<file path="src/rtl/rf_pkg.sv">
// Shared types and constants for the register file write path.
package rf_pkg;

   localparam int unsigned DW    = 32;
   localparam int unsigned AW    = 5;
   localparam int unsigned NREGS = 32;

   typedef logic [AW-1:0] reg_addr_t;
   typedef logic [DW-1:0] reg_data_t;

   localparam reg_addr_t REG_ZERO = '0;

   typedef enum logic [0:0] {
      ARB,
      FORCE
   } arb_state_t;

endpackage

</file>
<file path="src/rtl/rf_scoreboard.sv">
// Pending-destination scoreboard for the mul/div unit plus the decode hazard lookup.
// With RF_WB_FWD_EN defined, a source whose bit is being cleared by the current
// write is not reported, since decode picks the value off the forwarding path.
module rf_scoreboard
   import rf_pkg::*;
(
   input  logic          Clk,
   input  logic          rst,
   input  logic          set_en,
   input  logic [AW-1:0] set_rd,
   input  logic          clr_en,
   input  logic [AW-1:0] clr_rd,
   input  logic [AW-1:0] dec_rs,
   input  logic [AW-1:0] dec_rt,
   output logic          hazard
);

   logic [NREGS-1:0] sb_q, sb_d;
   logic [NREGS-1:0] set_vec, clr_vec, pend;

   // Next scoreboard: clear the accepted destination, then set the issued one (set wins).
   always_comb begin
      set_vec = '0;
      clr_vec = '0;
      if (set_en && (set_rd != REG_ZERO)) set_vec[set_rd] = 1'b1;
      if (clr_en) clr_vec[clr_rd] = 1'b1;
      sb_d    = (sb_q & ~clr_vec) | set_vec;
      sb_d[0] = 1'b0;
   end

   // Scoreboard register.
   always_ff @(posedge Clk or posedge rst) begin
      if (rst) sb_q <= '0;
      else     sb_q <= sb_d;
   end

   // Hazard lookup for both decode sources.
   always_comb begin
`ifdef RF_WB_FWD_EN
      pend = sb_q & ~clr_vec;
`else
      pend = sb_q;
`endif
      hazard = pend[dec_rs] | pend[dec_rt];
   end

endmodule

</file>
<file path="src/rtl/rf_write_arbiter.sv">
// Arbitrates the single register file write port between the WB stage (requester 0)
// and the mul/div unit (requester 1), forcing a mul/div grant after STARVE_LIMIT
// consecutive blocked cycles. Optional macro RF_WB_FWD_EN adds a forwarding tap.
module rf_write_arbiter
   import rf_pkg::*;
#(
   parameter int unsigned STARVE_LIMIT = 4,
   parameter int unsigned CNT_W        = 3
) (
   input  logic          Clk,
   input  logic          rst,
   input  logic          wb_valid,
   input  logic [AW-1:0] wb_rd,
   input  logic [DW-1:0] wb_data,
   input  logic          md_valid,
   input  logic [AW-1:0] md_rd,
   input  logic [DW-1:0] md_data,
   output logic          md_ready,
   input  logic          issue_valid,
   input  logic [AW-1:0] issue_rd,
   input  logic [AW-1:0] dec_rs,
   input  logic [AW-1:0] dec_rt,
   output logic          hazard,
   output logic          stall_pipe,
   output logic          rf_write,
   output logic [AW-1:0] rf_rd,
   output logic [DW-1:0] rf_data
`ifdef RF_WB_FWD_EN
   ,
   output logic          fwd_a_hit,
   output logic          fwd_b_hit,
   output logic [DW-1:0] fwd_data
`endif
);

   arb_state_t       state_q, state_d;
   logic [CNT_W-1:0] starve_q, starve_d;
   logic [CNT_W-1:0] cnt_inc;
   logic             grant_wb, grant_md;

   assign cnt_inc = starve_q + CNT_W'(1);

   // Arbitration, starvation counting and next-state. Grants are held off while
   // rst is high so an in-flight mul/div result is dropped rather than accepted.
   always_comb begin
      state_d    = state_q;
      starve_d   = starve_q;
      grant_wb   = 1'b0;
      grant_md   = 1'b0;
      stall_pipe = 1'b0;
      if (!rst) begin
         unique case (state_q)
            ARB: begin
               if (wb_valid) begin
                  grant_wb = 1'b1;
                  if (md_valid) begin
                     if (cnt_inc == CNT_W'(STARVE_LIMIT)) begin
                        state_d  = FORCE;
                        starve_d = '0;
                     end else begin
                        starve_d = cnt_inc;
                     end
                  end else begin
                     starve_d = '0;
                  end
               end else begin
                  grant_md = md_valid;
                  starve_d = '0;
               end
            end
            FORCE: begin
               stall_pipe = 1'b1;
               grant_md   = md_valid;
               starve_d   = '0;
               state_d    = ARB;
            end
            default: state_d = ARB;
         endcase
      end
   end

   // Write port mux; a grant to r0 is still a grant but never writes.
   always_comb begin
      md_ready = grant_md;
      rf_rd    = grant_md ? md_rd   : wb_rd;
      rf_data  = grant_md ? md_data : wb_data;
      rf_write = (grant_wb | grant_md) & (rf_rd != REG_ZERO);
   end

   // FSM state and starvation counter.
   always_ff @(posedge Clk or posedge rst) begin
      if (rst) begin
         state_q  <= ARB;
         starve_q <= '0;
      end else begin
         state_q  <= state_d;
         starve_q <= starve_d;
      end
   end

   rf_scoreboard u_scoreboard (
      .Clk    (Clk),
      .rst    (rst),
      .set_en (issue_valid),
      .set_rd (issue_rd),
      .clr_en (grant_md),
      .clr_rd (md_rd),
      .dec_rs (dec_rs),
      .dec_rt (dec_rt),
      .hazard (hazard)
   );

`ifdef RF_WB_FWD_EN
   // Forwarding of the value being written this cycle.
   always_comb begin
      fwd_a_hit = rf_write & (rf_rd == dec_rs);
      fwd_b_hit = rf_write & (rf_rd == dec_rt);
      fwd_data  = rf_data;
   end
`endif

endmodule

</file>
<file path="config.mk">
export PLATFORM = asap7
export DESIGN_NAME = rf_write_arbiter
export DESIGN_NICKNAME = d
export VERILOG_FILES = /design/src/rtl/rf_pkg.sv /design/src/rtl/rf_scoreboard.sv /design/src/rtl/rf_write_arbiter.sv
export SDC_FILE = /design/constraint.sdc
export NUM_CORES = 1
export LEC_CHECK = 0
export BUFFER_PORTS_ARGS = -buffer_cell BUFx2_ASAP7_75t_R
export CAP_MARGIN = 20
export CORE_ASPECT_RATIO = 0.75
export CORE_MARGIN = 1.5
export CORE_UTILIZATION = 45
export CORNER = TC
export DETAILED_ROUTE_END_ITERATION = 6
export GPL_TIMING_DRIVEN = 1
export PLACE_DENSITY_LB_ADDON = 0.3
export RECOVER_POWER = 25
export SYNTH_ARGS = -nofsm -noshare
export SYNTH_HDL_FRONTEND = slang
export SYNTH_SLANG_ARGS = --single-unit
</file>
<file path="constraint.sdc">
# times in ps, capacitances in fF
create_clock -name Clk -period 440 [get_ports Clk]
set_input_delay 22 -clock Clk [delete_from_list [all_inputs] [get_ports Clk]]
set_output_delay 22 -clock Clk [all_outputs]
set_load 2 [all_outputs]
</file>
== Word level (Yosys, flattened, before mapping) ==
Index checks and enable logic that the tools add are counted.

* Bits in registers: 35
* Input port bits: 94
* Output and inout port bits: 41
* Logic and storage cells: 51

* $add $sub $neg: 1
* $lt $le $gt $ge: 6
* Equality and inequality tests: 1
* Multiplexer cells: 28
* Bitwise logic cells: 7
* Reduce and logical (&&, ||, !) cells: 5

{| class="wikitable"
|+ Operators by type and width
! operator !! number
|-
| $mux W32 || 3
|-
| $and A32 B32 Y32 || 1
|-
| $not A32 Y32 || 1
|-
| $or A32 B32 Y32 || 1
|-
| $lt A5 B6 Y1 const B || 4
|-
| $mux W1 || 14
|-
| $bmux W1 S5 || 2
|-
| $demux W1 S5 || 2
|-
| $ge A5 B1 Y1 const B || 2
|-
| $reduce_bool A5 Y1 || 2
|-
| $mux W3 || 3
|-
| $pmux W3 S2 || 1
|-
| $mux W5 || 1
|-
| $pmux W1 S2 || 2
|-
| $add A3 B1 Y3 const B || 1
|-
| $eq A3 B3 Y1 const B || 1
|-
| $logic_and A1 B1 Y1 || 3
|-
| $or A1 B1 Y1 || 2
|-
| $and A1 B1 Y1 || 1
|-
| $not A1 Y1 || 1
|}

== Depth between registers and ports, before layout ==
* Depth in word-level cells: 8
* Gate-level depth with buffers: 8
* Depth with buffers taken out: 6

== Cells and area by module ==
From an unflattened synthesis, not the netlist that was laid out.

* Cell total of the unflattened synthesis: 379
* Area total of the unflattened synthesis: 44.250 um2

{| class="wikitable"
|+ By module, submodules not included
! module !! times used !! cells each !! area an instance (um2) !! sequential area each (um2)
|-
| rf_scoreboard || 1 || 265 || 32.878 || 11.751
|-
| rf_write_arbiter || 1 || 114 || 11.372 || 1.516
|}

== Worst setup path before layout ==
OpenSTA, ideal clock, no wires.

* Kind: flip-flop to output port
* From: register state_q
* To: output rf_write
* Arrival: 252.6 ps
* Data required time: 418.0 ps
* Setup slack: 165.4 ps
* Stages on the path, launching flop included: 7
* Path buffers: 1
* Cell sequence: DFFASRHQNx1 -> NAND2x2 -> NAND3x2 -> BUFx3 -> AND2x2 -> OR5x1 -> OA211x2

* Longest elaborated chain between the ends: 6
* Elaborated cells on any way between the ends: 9
* Classes of those cells: mux (5); bitwise (3); reduce/logical (1)

{| class="wikitable"
|+ RTL lines
! item !! RTL line !! RTL
|-
| start: declaration || rf_write_arbiter.sv:36 || <nowiki>arb_state_t state_q, state_d;</nowiki>
|-
| start signal: assignment || rf_write_arbiter.sv:96 || <nowiki>state_q <= state_d;</nowiki>
|-
| $not A1 Y1 || - ||
|-
| $pmux W1 S2 || rf_write_arbiter.sv:52 || <nowiki>unique case (state_q)</nowiki>
|-
| $mux W1 || rf_write_arbiter.sv:51 || <nowiki>if (!rst) begin</nowiki>
|-
| $mux W5 || rf_write_arbiter.sv:85 || <nowiki>rf_rd = grant_md ? md_rd : wb_rd;</nowiki>
|-
| $reduce_bool A5 Y1 || rf_write_arbiter.sv:87 || <nowiki>rf_write = (grant_wb | grant_md) & (rf_rd != REG_ZERO);</nowiki>
|-
| $and A1 B1 Y1 (*) || rf_write_arbiter.sv:87 ||
|-
| end: declaration || rf_write_arbiter.sv:25 || <nowiki>output logic rf_write,</nowiki>
|}

Mark *: on every way between the ends. The rest lies on a longest branch, timed or not.

== Worst setup path after layout ==
Same ends and word-level chain as after synthesis.

==> run metrics <==
largest net degree at the start of global routing 42; Pwr Density 5010 nW/um^2; Vert. Die Dim 11.6 um; critical-path maximum fanout 34; Critical Path Stages 7; row count 31; Post-Place Worst Slack 100 ps; Fmax 2500 MHz; Total GRT Usage 9.17%; reg-to-reg slack, setup 172 ps; TritonCTS clock tree built; Worst VDD drop 1370 uV; WP buf/inv 2; CTS Buf Count 5; outcome complete, no violations; part of the power in combinational logic 40.2%; Overflow after GRT 0; fin crit share 90.9%; Ports 135; share of cells above drive strength 1 about 44%; # diodes 0; P_leak 43.1 nW; Wirelength per Cell between 2 and 2.5 um; sequential fraction of the synthesis area 29.6%; final hold vios 0; Setup TNS 0 ps; total power 0.287 mW; end of the critical path rf_write; #FFs+latches synth 35; total die area 169 um^2; Simple-Gate Fraction of Synth Area 29.6%; cell area after synthesis 44.8 um^2; clk buf depth 2; setup violators final 0; Clock Pin Slew Worst Setup and Hold Paths 23 ps; main combinational cell family by area after synthesis compound AO/OA/AOI/OAI gates; number of placed cells counting well taps 600; Via density ~7; wirelength, routed approximately 1300 um; CP Launch Type register; Max Cap Violations 0; worst r2r src state_q; Final min period 400 ps; worst endpoint required time 418 ps; warnings from Yosys 1; Clock Latency Late Sink 55 ps; DRT iter0 DRCs 190; Max H-tree Level 2; Initial Utilization 46.6%; crit end category output pin; top_reg_cell synth DFFASRHQNx1; Cell variety after synth 31; post-DP HPWL 1100 um; portion of total power attributed to sequential cells between 30 and 40%; Slew Limit Fails 0; Area after DPL ~56 um^2; GP Congestion between 0.5 and 0.6; WP data arrival 378 ps; global-route wire length before repair 1990 um; RSZ-0062 raised after global routing false; final routed DRC violation total 0; worst setup path category reg2out; xor and xnor area share after synthesis 0%; antenna-violating nets left 0; Sink Count 35; vias in the first global route ~4000; IO buf count ~130; post-route cell area 57.3 um^2; Slew headroom 59.4%; Hold Path Depth 3; Final Skew roughly 2.2 ps; Sw Ratio 35.8%; Avg Inst Size Synth 0.116 um^2; Worst-Margin Slew around 130 ps; Crit path max-delay family simple AND/OR/NAND/NOR gates; Gate Count Post-Synth 387; Non-Filler Instances around 600; Crit path largest cell delay 85 ps; Root Driver BUFx4; Die X 14.5 um; Psw 0.103 mW; final hold slack 2.61 ps; Compound-Gate Fraction of Synth Area between 30% and 40%; internal power 0.184 mW; Worst R2R End u_scoreboard.pend[21]; Vias 4291; drt first pass iters 4; Area growth syn-to-layout 27.8%; Core Util, Final 59.5%; asr flop ratio synth 100%; core area 96.3 um^2; Slowest-stage cell, CP DFFASRHQNx1; post-synthesis adder-cell area fraction 0%; Worst Hold Class in2reg; CP Cell Sequence NAND2x2 -> NAND3x2 -> BUFx3 -> AND2x2 -> OR5x1 -> OA211x2 -> BUFx2; Setup WS post-layout ~40 ps; FF-to-FF path depth 6; power share of the clock group about a fifth; CP Launch Point state_q; layout net count 644
==> cell usage in the layout (no fill, tap or decap), types with 11 or more instances in the layout <==
cell and n:
AND2x2 49, AND3x1 17, AO21x1 66, BUFx2 140
DFFASRHQNx1 35, INVx1 48, NAND2x1 49, OA211x2 26
OAI21x1 17, OR3x1 11, TIEHIx1 35
==> layout make-up <==
type	instances	area, um^2
Inverter	50	2.26
Clock buffer	6	0.583
Timing Repair Buffer	141	10.3
Tap cell	62	1.81
Tie cell	35	1.53
Sequential cell	35	13.3
Multi-Input combinational cell	282	27.4
Fill cell	610	39.0
Clock inverter	2	0.146
==> cells in the mapped netlist, drive strengths merged (4+ instances only) <==
| cell | count | area [um^2] |
|---|---|---|
| NOR2 | 4 | 0.350 |
| NAND2 | 50 | 4.43 |
| OA21 | 5 | 0.510 |
| OA211 | 26 | 3.03 |
| DFFASRHQN | 35 | 13.3 |
| AND2 | 49 | 4.29 |
| AND3 | 17 | 1.49 |
| OR4 | 4 | 0.408 |
| AO32 | 10 | 1.17 |
| OAI21 | 17 | 1.98 |
| AO21 | 67 | 5.88 |
| AND4 | 5 | 0.510 |
| INV | 50 | 2.26 |
| OR2 | 5 | 0.437 |
| OR3 | 11 | 0.962 |
| BUF | 19 | 1.88 |
==> flip-flops by register name, indices dropped and copies added (netlist names) <==
name,count
u_scoreboard.pend,31
starve_q,3
state_q,1
==> power groups by stage <==
stage / Clock (mW) / Combinational, mW / Sequential [mW]
floorplan: 0 / 0.0830 / 0.113
global placement: 0 / 0.113 / 0.117
detailed placement: 0 / 0.114 / 0.117
CTS: 0.0572 / 0.115 / 0.114
global route: 0.0598 / 0.121 / 0.116
finish: 0.0571 / 0.115 / 0.114
==> cells by family (layout without fill, tap and decap cells) <==
group,count (synthesis),after routing
AND/OR/NAND/NOR,147,147
AO/OA/AOI/OAI,135,135
buffers and inverters,69,199
flip-flops,35,35
other,1,35
==> layer usage <==
| layer | wire [um] | track usage, % | part of all wire, % | vias to the layer above |
|---|---|---|---|---|
| M1 | - | - | - | 1631 |
| M2 | 428 | 20.3 | 33 | 2190 |
| M3 | 550 | 16.5 | 42 | 344 |
| M4 | 176 | 3.54 | 13 | 122 |
| M5 | 152 | 4.84 | 12 | 2 |
| M6 | 0 | 0 | 0 | 2 |
| M7 | 1 | 0 | 0.076 | - |
==> tightest hold or removal path, stage by stage <==
cell and delay (ps):
BUFx2 23, OR3x1 20, OAI21x1 9
==> how the worst min path moves through the flow <==
stage | endpoint | slack [ps] | startpoint
global placement | state_q | 54 | rst
finish | u_scoreboard.pend[5] | 3 | issue_rd[1]
CTS | u_scoreboard.pend[5] | 3 | issue_rd[1]
global route | u_scoreboard.pend[5] | 3 | issue_rd[1]
detailed placement | state_q | 55 | rst
floorplan | u_scoreboard.pend[25] | 31 | issue_rd[4]
==> repair_timing <==
item,4_1_cts,5_1_grt
endpoints found under the setup margin,0,0
hold buffers,5,0
resized for setup,0,0
setup buffers,0,0
hold endpoints to repair,43,0
(Power assumes the default switching activity.)
